File: src/rtl/siso_reg.sv
// ---------------------------------------------------------------------------
// siso_reg: serial-in / serial-out shift register with a "primed" flag.
//
// Every rising clk edge shifts si into stage[0] and moves each stage one place
// towards stage[DEPTH-1], which drives so directly from its flop. A saturating
// counter tracks how many bits have entered since the last clear. primed goes
// high once DEPTH bits have been shifted in.
//
// Parameters:
//   DEPTH   number of serial stages (1..64)
//
// Ports:
//   clk     clock; all state updates on its rising edge
//   clear   synchronous active-high reset; has priority over shifting
//   si      serial data in
//   so      serial data out (stage[DEPTH-1])
//   primed  high once DEPTH bits have been shifted in since the last clear
//   q       parallel view of all stages, q[0] newest (SISO_REG_TAP_EN only)
//
// Optional feature macro: SISO_REG_TAP_EN adds the parallel tap port q.
// ---------------------------------------------------------------------------
module siso_reg #(
    parameter int unsigned DEPTH = 4
) (
    input  logic             clk,
    input  logic             clear,
    input  logic             si,
    output logic             so,
    output logic             primed
`ifdef SISO_REG_TAP_EN
    ,
    output logic [DEPTH-1:0] q
`endif
);

    localparam int unsigned CW = $clog2(DEPTH + 1);
    localparam logic [CW-1:0] CountMax = CW'(DEPTH);

    logic [DEPTH-1:0] stage_q;
    logic [DEPTH-1:0] stage_d;
    logic [CW-1:0]    count_q;

    // Written as a loop so DEPTH=1 needs no special-case slicing.
    always_comb begin
        stage_d    = stage_q;
        stage_d[0] = si;
        for (int i = 1; i < int'(DEPTH); i++) begin
            stage_d[i] = stage_q[i-1];
        end
    end

    // No enable: the chain moves on every edge. si is not masked, so an X or Z
    // on the input travels through the stages for simulation to expose.
    always_ff @(posedge clk) begin
        if (clear) begin
            stage_q <= '0;
            count_q <= '0;
        end else begin
            stage_q <= stage_d;
            if (count_q != CountMax) begin
                count_q <= count_q + CW'(1);
            end
        end
    end

    assign so     = stage_q[DEPTH-1];
    assign primed = (count_q == CountMax);

`ifdef SISO_REG_TAP_EN
    assign q = stage_q;
`endif

endmodule

File: config.mk
export PLATFORM = asap7
export DESIGN_NAME = siso_reg
export DESIGN_NICKNAME = d
export VERILOG_FILES = /design/src/rtl/siso_reg.sv
export SDC_FILE = /design/constraint.sdc
export NUM_CORES = 1
export LEC_CHECK = 0
export BUFFER_PORTS_ARGS = -buffer_cell BUFx4_ASAP7_75t_R
export CAP_MARGIN = 20
export CORE_AREA = 2 2 6.1 6.3
export CORNER = WC
export DETAILED_ROUTE_END_ITERATION = 16
export DIE_AREA = 0 0 8.1 8.3
export PLACE_DENSITY = 0.41
export SYNTH_ARGS = -nofsm -noshare
export SYNTH_HDL_FRONTEND = slang
export SYNTH_SLANG_ARGS = --single-unit
File: constraint.sdc
# times in ps, capacitances in fF
create_clock -name clk -period 226 [get_ports clk]
set_input_delay 45.2 -clock clk [delete_from_list [all_inputs] [get_ports clk]]
set_output_delay 45.2 -clock clk [all_outputs]
set_load 5 [all_outputs]
==> results, run 1 <==
- The post-detailed-route wirelength per cell is around 0.73 um.
- The filler cells instantiated in the layout total between 70 and 80.
- The startpoint of the tightest hold check path is clear.
- The worst setup path is launched from a register.
- Summed over all failing endpoints, the final setup total negative slack is -86.7 ps.
- The final worst-path cycle share is 1.20.
- The first detailed-routing pass took 2 iterations.
- The sequential cell area is roughly 2 um2.
- The multi-input gate area in the final layout is approximately 1.1 um2.
- Summed over all instances, the cell type with the most area after synthesis is DFFHQNx1.
- The clock tree skew after final layout is ~0.21 ps.
- For this block, the routed nets add up to 48 um of wire.
- At the pin with the least slew margin, the transition time is 37.1 ps.
- The worst-case hold slack is approximately 19 ps.
- In this run the remaining antenna-violating nets after routing total 0.
- The via count of the first global-routing pass is between 200 and 250.
- The detailed router finished its first iteration with 4 violations.
- When the netlist entered floorplanning its net count stood at 26.
- The first-pass GRT wire length is roughly 83 um.
- The worst register-to-register path has a depth of 5.
- The class of the most critical hold timing path is in -> reg.
- The worst setup margin is -44.1 ps.
- The total power density per cell area is approximately 12,000 mW/mm2.
- The number of top-level pins is 5.
- In the global route stage, overall resource usage came out at 0.0111.
- After the last flow step, the layout net total stands at 40.
- The post-detailed-route via-to-cell ratio is 3.12.
- The worst path in the final design needs a cycle of roughly 270 ps, including I/O delays and setup.
- The wire length on M2 is roughly 17 um.
- The type of the setup path with the least slack is reg -> out.
- VDD sags by at most approximately 0.0016 V.
- The total DRC errors in the routed layout is 0.
- The distinct cell type count of the synthesized netlist is 11.
- The worst hold path passes through 2 cells.
- The arrival time of data at the critical path endpoint is roughly 220 ps.
- Clock-pin slew was measured on the worst setup and hold paths at about 23 ps.
- The growth of design area from synthesis to finish is 56.9%.
- The flow ran to the end, but the final reports show violations.
- STA classifies the critical path endpoint as an output port.
- The warning count from the yosys run is 1.
- Max-cap violations in this run came to 0.
- The endpoint with the worst hold slack is stage_q[3].
- The highest achievable clock rate is approximately 3700 MHz.
- The sum of M3 wire segment lengths after detailed routing is 21 um.
- The die boundary height is approximately 8.3 um.
- The required time of the critical path is 181 ps.
- The portion of the post-synthesis area used by sequential elements is 0.586.
- In this run the deepest clock path goes through 2 buffers.
- The checks that failed: negative setup slack.
- By area the synthesized netlist is led by DFFHQNx1, NOR2x1, AND2x2, AND3x1, XOR2x2.
- The post-synthesis register bit count is 7.
- The proportion of layout cells with a drive suffix above 1 is 0.528.
- The synthesized netlist occupies a cell area of 3.49 um2.
- Setup violations remaining at the end of the flow were counted as 4.
- The sum of net half-perimeters after detailed placement is 40.8 um.
- The endpoint identified for the worst register-to-register timing path is count_q[2].
- The number of CTS-inserted buffers is 3.
- The total M4 wirelength after detailed routing is around 6 um.
- In this run the worst path has a maximum fanout of 2.
- Input and output buffers added on the ports amount to 4.
- In this run the top signal layer used is M5.
- The top-area cell type share of the netlist area is 0.586.
- The clock drives 7 sinks.
- The number of cells produced by synthesis is 23.
- The design draws between 0.06 and 0.07 mW.
- The die is between 8 and 9 um wide.
- Setup repair after global routing could not meet its margin everywhere.
- The hold violation total from the final report is 0.
- The number of rows created at floorplan is 15.
- The mean instance size in the synthesized netlist is between 0.15 and 0.2 um2.
- The die area is approximately 67 um2.
- The max-slew violation count came to 0.
- The total congestion overflow after global routing is 0.
- The cell sitting at the root of the clock tree is a BUFx2.
- The worst relative slew slack is 0.884.
- For this run, the share of the core covered by cells in the final layout is 0.338.
- The internal reg-to-reg setup slack is -22 ps.
- The CTS tree is done.
- The leakage power figure is around 65 nW.
- The reg-to-reg critical path startpoint is count_q[0].
- The placer congestion estimate is about 0.48.
- The effective utilization at floorplan is 0.215.
- The area of the core is around 16 um2.
- The total via count in the routed design is roughly 210.
- The repair_antennas step left the layout with diodes totalling 0.
- In this run the number of H-tree levels came out at 1.
- The pin count of the biggest net entering global routing is 5.
- At the later pin of the worst-skew pair, clock insertion delay measures 54 ps.
==> critical path, stage by stage (launching register included) <==
cell and delay, ps:
DFFHQNx1 82, INVx1 18, AND3x1 40, BUFx6f 31
==> state kept, by name, summed over array words and instances (netlist names) <==
register / cells
count_q: 3
stage_q: 4
==> report_power, final <==
part	switching [mW]	internal [mW]
clock	0.0102	0.0138
sequential	0.000860	0.0315
combinational	0.00442	0.00692
==> how the worst max path moves through the flow <==
| stage | start | end | slack [ps] |
|---|---|---|---|
| floorplan | count_q[2] | primed | 5 |
| global placement | count_q[0] | primed | 8 |
| detailed placement | count_q[0] | primed | 6 |
| CTS | count_q[2] | primed | -45 |
| global route | count_q[2] | primed | -50 |
| finish | count_q[2] | primed | -44 |
==> cell usage in the layout (no fill, tap or decap) <==
cell,n
BUFx2,8
DFFHQNx1,7
INVx1,3
NOR2x1,3
AND3x1,2
AND2x2,2
BUFx4,2
BUFx6f,2
BUFx3,2
INVx3,1
XOR2x2,1
OA211x2,1
OR3x1,1
OAI21x1,1
==> metal layers <==
layer | up-vias | global-route usage
M7 | - | 0
M6 | 0 | 0
M5 | 0 | 0.00747
M4 | 5 | 0.0126
M3 | 8 | 0.0181
M2 | 98 | 0.0177
M1 | 95 | -
==> metrics by stage <==
step | setup slack (ps) | area, um2 | std cells
4_1_cts | -45.0 | 5.37 | 65
2_1_floorplan | 5.20 | 3.48 | 23
5_1_grt | -50.0 | 5.47 | 66
3_5_place_dp | 6.45 | 4.84 | 59
6_report | -44.1 | 5.47 | 66
3_3_place_gp | 7.74 | 4.84 | 59
==> Yosys cell counts <==
library cell,number
DFFHQNx1,7
INVx1,3
NOR2x1,3
AND2x2,2
AND3x1,2
BUFx6f,1
INVx3,1
OA211x2,1
OAI21x1,1
OR3x1,1
XOR2x2,1
==> cell type report <==
type,count,area share
clock buffer,4,0.0533
sequential,7,0.373
tap,30,0.160
inverter,4,0.0373
timing repair buffer,10,0.176
multi-input combinational,11,0.200
==> cells by family (layout without fill, tap and decap cells) <==
kind of cell / Yosys count / count (layout) / synth area share
AO/OA/AOI/OAI: 2 / 2 / 0.0669
XOR/XNOR: 1 / 1 / 0.0460
buffers and inverters: 5 / 18 / 0.100
flip-flops: 7 / 7 / 0.586
AND/OR/NAND/NOR: 8 / 8 / 0.201
==> timing repair <==
item	CTS	global route
setup buffers	2	1
endpoints found under the hold margin	0	0
endpoints found under the setup margin	2	3
resized for setup	4	2
hold buffers	0	0
Note: power is estimated with default switching activity, not from simulation.
==> run 2: changes to the inputs <==
--- a/config.mk
+++ b/config.mk
@@ -12,6 +12,7 @@
 export DETAILED_ROUTE_END_ITERATION = 16
 export DIE_AREA = 0 0 8.1 8.3
 export PLACE_DENSITY = 0.41
+export SKIP_CTS_REPAIR_TIMING = 1
 export SYNTH_ARGS = -nofsm -noshare
 export SYNTH_HDL_FRONTEND = slang
 export SYNTH_SLANG_ARGS = --single-unit
==> run 2 against run 1 <==
The run still ends with negative setup slack unresolved; register-to-register slack improved by 21 ps; hold slack about the same; sequential share of layout area increased by 0.71 points; combinational power decreased by 7%; non-clock buffer count decreased by 1; die area unchanged; clock skew decreased by 0.14 ps; critical path type unchanged; critical endpoint unchanged; largest cell class unchanged; highest routed layer unchanged.
==> results, run 2 (synthesized netlist as in run 1, its figures left out) <==
- The number of top-level pins came to 5 (unchanged).
- The die boundary height was 8.30 um (unchanged).
- The total power density per cell area is 12,500 mW/mm2 (was 12,400 mW/mm2).
- Ordered cell list for the critical path: INVx1 -> AND3x1 -> BUFx6f (unchanged).
- The pin count of the biggest net entering global routing is 5 (unchanged).
- The die area is 67.2 um2 (unchanged).
- The final number of setup-violating endpoints came to 2 (was 4).
- The delay of the slowest cell on the worst path was 82 ps (about the same).
- Failing checks: negative setup slack (unchanged).
- The maximum vdd drop was 0.00152 V (was 0.00155 V).
- The first-pass GRT wire length was 83 um (unchanged).
- The first-iteration detailed-routing DRC count is 1 (was 4).
- The area of the core is 16.2 um2 (unchanged).
- The class of the most critical hold timing path is in -> reg (unchanged).
- The post-route antenna net violation count was 0 (unchanged).
- The clock tree skew after final layout was 0.0707 ps (was 0.212 ps).
- The total DRC errors in the routed layout came to 0 (unchanged).
- The final wirelength was 48 um (unchanged).
- The critical path launch point type is a register (unchanged).
- The total number of clock tree sinks is 7 (unchanged).
- The worst setup margin came to -44.2 ps (was -44.1 ps).
- Run status: finished with violations (unchanged).
- The total via count in the routed design came to 204 (was 206).
- The total of fill cells in the finished design came to 80 (was 74).
- The flip-flop count of the largest register, all copies and words added is 4 (unchanged).
- The leading cell type in the layout, fill and taps excluded is BUFx2 (unchanged).
- The growth of design area from synthesis to finish is 54.0% (was 56.9%).
- The detailed-routing iteration count for the pre-antenna-repair pass is 2 (unchanged).
- The overall global routing resource usage is 0.0110 (was 0.0111).
- The clock edge transition at the registers on the reported setup and hold paths is 23 ps (about the same).
- The leakage power figure is 62.8 nW (was 64.7 nW).
- The number of buffers on the longest clock path is 2 (unchanged).
- The number of nets in the finished design came to 39 (was 40).
- The final standard cell utilization of the core is 0.332 (was 0.338).
- The nature of the critical path endpoint is an output port (unchanged).
- The worst relative slew slack was 0.882 (was 0.884).
- Largest registers: stage_q: 4 flops, count_q: 3 flops (unchanged).
- The source of the critical timing path was count_q[2] (unchanged).
- The post-detailed-route via-to-cell ratio is 3.14 (was 3.12).
- The worst slack at placement came to 6.45 ps (unchanged).
- The family with the most delay on the worst path is flip-flops (unchanged).
- The startpoint of the tightest hold check path is clear (unchanged).
- The H-tree depth reported by CTS was 1 (unchanged).
- The final worst-path cycle share is 1.20 (about the same).
- Unrepaired setup endpoints after global routing: true (unchanged).
- The number of rows created at floorplan is 15 (unchanged).
- The number of CTS-inserted buffers is 3 (unchanged).
- The type of the setup path with the least slack is reg -> out (unchanged).
- The register ranked first by flip-flop count was stage_q (unchanged).
- The maximum net fanout on the critical path is 2 (unchanged).
- The CTS root buffer was BUFx2 (unchanged).
- The proportion of layout cells with a drive suffix above 1 is 0.514 (was 0.528).
- The slowest stage cell on the critical path was DFFHQNx1 (unchanged).
- The width of the die came to 8.10 um (unchanged).
- The via count of the first global-routing pass is 202 (was 206).
- The worst-case hold slack is 18.7 ps (about the same).
- The count of port buffers added during placement came to 4 (unchanged).
- The post-layout minimum cycle time is 270 ps (about the same).
- The placer congestion estimate came to 0.483 (unchanged).
- Most frequent cells in the layout: BUFx2, DFFHQNx1, INVx1, NOR2x1 (unchanged).
- The count of antenna diodes in the layout is 0 (unchanged).
- The highest achievable clock rate is 3700 MHz (about the same).
- The pin slew with the least headroom to its limit is 37.7 ps (was 37.1 ps).
- The sum of net half-perimeters after detailed placement is 40.8 um (unchanged).
- The post-detailed-route wirelength per cell is 0.738 um (was 0.727 um).
- The clock latency reported for the late side of the worst-skew pair is 54 ps (about the same).
- The CTS tree is done (unchanged).
- The arrival time of data at the critical path endpoint is 225 ps (about the same).
- The number of max-cap violations is 0 (unchanged).
- The max-slew violation count came to 0 (unchanged).
- The required time of the critical path is 181 ps (about the same).
- The reg-to-reg critical path startpoint is count_q[0] (unchanged).
- The total congestion overflow after global routing is 0 (unchanged).
- The hold violation total from the final report is 0 (unchanged).
- The sum of buffers and inverters on the critical path came to 2 (unchanged).
- The effective utilization at floorplan is 0.215 (unchanged).
[run 2: layout make-up]
type                    instances  area [um2]  share of cell area
multi-input cells              11        1.09               0.204
clock buffers                   4       0.292              0.0543
repair buffers                  9       0.860               0.160
flip-flops and latches          7        2.04               0.380
well taps                      30       0.875               0.163
inverters                       4       0.204              0.0380
[run 2: worst reg2reg max path: stages (launching register included)]
cell and delay [ps]:
DFFHQNx1 82, BUFx2 41, BUFx2 33, OAI21x1 17, AND3x1 37
[run 2: per-stage QoR]
stage          TNS (ps)  cells  power (mW)  instance area [um2]
6_report          -45.1     65      0.0668                 5.37
3_3_place_gp          0     59      0.0423                 4.84
3_5_place_dp          0     59      0.0425                 4.84
2_1_floorplan         0     23      0.0402                 3.48
5_1_grt           -62.9     65      0.0693                 5.37
4_1_cts           -65.3     63      0.0661                 5.13
[run 2: power breakdown]
part / switching (mW) / internal, mW / total [mW] / leakage, nW
sequential: 0.000871 / 0.0315 / 0.0323 / 19.1
clock: 0.0101 / 0.0138 / 0.0239 / 3.77
combinational: 0.00432 / 0.00620 / 0.0106 / 39.9
[run 2: routing by layer]
layer | wire length, um | vias to the layer above | GRT usage
M6 | 0 | 0 | 0
M2 | 17 | 98 | 0.0177
M1 | - | 93 | -
M4 | 6 | 5 | 0.0126
M3 | 22 | 8 | 0.0176
M7 | 0 | - | 0
M5 | 2 | 0 | 0.00747
[run 2: path summary, 6_finish.rpt]
kind / slack [ps] / cells after the start / endpoint
max: -44 / 3 / primed
min: 19 / 2 / stage_q[3]
max reg2reg: -0.9 / 4 / count_q[2]
min reg2reg: 72 / 1 / stage_q[3]
==> run 3: changes to the inputs <==
--- a/config.mk
+++ b/config.mk
@@ -12,6 +12,7 @@
 export DETAILED_ROUTE_END_ITERATION = 16
 export DIE_AREA = 0 0 8.1 8.3
 export PLACE_DENSITY = 0.41
+export SETUP_SLACK_MARGIN = 40.0
 export SKIP_CTS_REPAIR_TIMING = 1
 export SYNTH_ARGS = -nofsm -noshare
 export SYNTH_HDL_FRONTEND = slang
==> run 3 against run 2 <==
First-iteration DRC count decreased by 100%; utilization increased by 0.090 points; sequential cell count unchanged; sequential share of layout area decreased by 0.10 points; the flow still finishes with violations (negative setup slack); hold slack got worse by 0.45 ps; register-to-register slack improved by 8 ps; sequential power about the same; highest routed layer unchanged; routed wire length increased by 8.3%.
==> results, run 3 (synthesized netlist as in run 1, its figures left out) <==
- Run status: finished with violations (unchanged).
- Failing checks: negative setup slack (unchanged).
- The nature of the critical path endpoint is an output port (unchanged).
- The post-route antenna net violation count is 0 (unchanged).
- The total DRC errors in the routed layout is 0 (unchanged).
- The worst flop-to-flop path endpoint was count_q[1] (was count_q[2]).
- The max-slew violation count was 0 (unchanged).
- The die area is 67.2 um2 (unchanged).
- The leakage power figure was 65.4 nW (was 62.8 nW).
- The final wirelength came to 52 um (was 48 um).
- The sum of net half-perimeters after detailed placement came to 40.9 um (was 40.8 um).
- The CTS tree is done (unchanged).
- The depth of the worst register-to-register path is 3 (was 4).
- The leading cell type in the layout, fill and taps excluded is DFFHQNx1 (was BUFx2).
- The maximum net fanout on the critical path is 2 (unchanged).
- The final worst-path cycle share was 1.20 (about the same).
- The delay of the slowest cell on the worst path is 83 ps (was 82 ps).
- The final number of setup-violating endpoints is 1 (was 2).
- The required time of the critical path is 181 ps (about the same).
- The effective utilization at floorplan is 0.215 (unchanged).
- The startpoint of the tightest hold check path is clear (unchanged).
- The cell area after layout is 5.38 um2 (was 5.37 um2).
- The total number of clock tree sinks is 7 (unchanged).
- The width of the die was 8.10 um (unchanged).
- The number of rows created at floorplan is 15 (unchanged).
- The placed standard-cell area is 4.97 um2 (was 4.84 um2).
- Unrepaired setup endpoints after global routing: true (unchanged).
- The clock tree skew after final layout is 0.134 ps (was 0.0707 ps).
- The post-detailed-route via-to-cell ratio came to 3.41 (was 3.14).
- The internal reg-to-reg setup slack came to 7 ps (was -0.9 ps).
- The clock edge transition at the registers on the reported setup and hold paths is 23 ps (about the same).
- The class of the most critical hold timing path is in -> reg (unchanged).
- The hold violation total from the final report came to 0 (unchanged).
- The maximum vdd drop is 0.00142 V (was 0.00152 V).
- The sum of M3 wire segment lengths after detailed routing is 17 um (was 22 um).
- The number of nets in the finished design was 37 (was 39).
- The worst setup margin came to -45.5 ps (was -44.2 ps).
- The wire length on M2 is 22 um (was 17 um).
- The post-detailed-route wirelength per cell is 0.825 um (was 0.738 um).
- The number of instances on the worst hold path came to 2 (unchanged).
- The proportion of layout cells with a drive suffix above 1 came to 0.545 (was 0.514).
- The post-layout minimum cycle time is 271 ps (was 270 ps).
- The flip-flop count of the largest register, all copies and words added came to 4 (unchanged).
- Ordered cell list for the critical path: INVx1 -> AND3x4 -> BUFx6f (was INVx1 -> AND3x1 -> BUFx6f).
- The multi-input gate area in the final layout is 1.21 um2 (was 1.09 um2).
- The pin count of the biggest net entering global routing is 5 (unchanged).
- The via count of the first global-routing pass is 200 (was 202).
- The total power density per cell area is 12,500 mW/mm2 (about the same).
- The area of the core is 16.2 um2 (unchanged).
- The number of CTS-inserted buffers is 3 (unchanged).
- The number of top-level pins came to 5 (unchanged).
- The number of buffers on the longest clock path is 2 (unchanged).
- The count of antenna diodes in the layout is 0 (unchanged).
- The count of non-filler cells in the finished layout came to 63 (was 65).
- The worst relative slew slack was 0.870 (was 0.882).
- The critical path launch point type is a register (unchanged).
- The arrival time of data at the critical path endpoint was 226 ps (was 225 ps).
- The power after layout is 0.0672 mW (was 0.0668 mW).
- Most frequent cells in the layout: DFFHQNx1, BUFx2, NOR2x1 (was BUFx2, DFFHQNx1, INVx1, NOR2x1).
- The clock latency reported for the late side of the worst-skew pair was 55 ps (was 54 ps).
- The detailed-routing iteration count for the pre-antenna-repair pass was 1 (was 2).
- The register ranked first by flip-flop count is stage_q (unchanged).
- The H-tree depth reported by CTS is 1 (unchanged).
- The total of fill cells in the finished design is 84 (was 80).
- The post-placement cell count is 59 (unchanged).
- The family with the most delay on the worst path is flip-flops (unchanged).
- The overall global routing resource usage is 0.0126 (was 0.0110).
- The sequential cell area came to 2.04 um2 (unchanged).
- The reg-to-reg critical path startpoint is count_q[1] (was count_q[0]).
- The count of port buffers added during placement is 4 (unchanged).
- The growth of design area from synthesis to finish was 54.4% (was 54.0%).
- The placer congestion estimate is 0.502 (was 0.483).
- The type of the setup path with the least slack was reg -> out (unchanged).
- The total congestion overflow after global routing is 0 (unchanged).
- The total M4 wirelength after detailed routing was 8 um (was 6 um).
- The die boundary height is 8.30 um (unchanged).
- The source of the critical timing path is count_q[2] (unchanged).
- The first-pass GRT wire length is 89 um (was 83 um).
- The sum of buffers and inverters on the critical path is 2 (unchanged).
- The total via count in the routed design was 215 (was 204).
- The endpoint with the worst hold slack was stage_q[2] (was stage_q[3]).
- The CTS root buffer is BUFx2 (unchanged).
- The slowest stage cell on the critical path is DFFHQNx1 (unchanged).
- The first-iteration detailed-routing DRC count is 0 (was 1).
- The pin slew with the least headroom to its limit is 41.7 ps (was 37.7 ps).
- Largest registers: stage_q: 4 flops, count_q: 3 flops (unchanged).
- The number of max-cap violations is 0 (unchanged).
- The highest achievable clock rate was 3680 MHz (was 3700 MHz).
## run 3: cell types whose count changed in the layout (fill, tap and decap cells not counted), sizes merged
| cell | delta |
|---|---|
| BUF | -2 |
## run 3: worst register-to-register path, stage by stage (launching register included)
cell,delay (ps)
DFFHQNx1,85
BUFx3,43
XOR2x2,49
AND2x2,28
## run 3: final cells by class
type,instances,share of cell area
well taps,30,0.163
inverters,4,0.0407
multi-input cells,11,0.225
repair buffers,7,0.138
clock buffers,4,0.0542
flip-flops and latches,7,0.379
## run 3: metal layers
metal,part of all wire,track usage,up-vias
M3,0.33,0.0135,13
M1,-,-,89
M4,0.15,0.0132,6
M2,0.42,0.0238,107
M6,0,0,0
M5,0.058,0.0149,0
M7,0,0,-
## run 3: worst max path at each step
stage	endpoint	slack [ps]	depth (start not counted)
after floorplan	count_q[1]	16	2
after global placement	count_q[1]	0.7	3
after detailed placement	count_q[1]	-1	3
after CTS	primed	-61	3
after global routing	primed	-53	3
final	primed	-45	3
## run 3: power by group
part	total (mW)	switching, mW	internal, mW	leakage [nW]
sequential	0.0325	0.00104	0.0314	19.1
clock	0.0244	0.0106	0.0138	3.77
combinational	0.0103	0.00421	0.00604	42.5
## run 3: stage by stage
| step | hold WS [ps] | setup TNS (ps) | util | setup slack (ps) |
|---|---|---|---|---|
| floorplan | 38.0 | 0 | - | 15.8 |
| global placement | 71.5 | 0 | 0.307 | 0.715 |
| detailed placement | 71.9 | -1.13 | 0.307 | -1.13 |
| CTS | 16.8 | -71.7 | 0.325 | -60.9 |
| global route | 16.0 | -59.9 | 0.332 | -52.8 |
| finish | 18.3 | -45.5 | 0.332 | -45.5 |
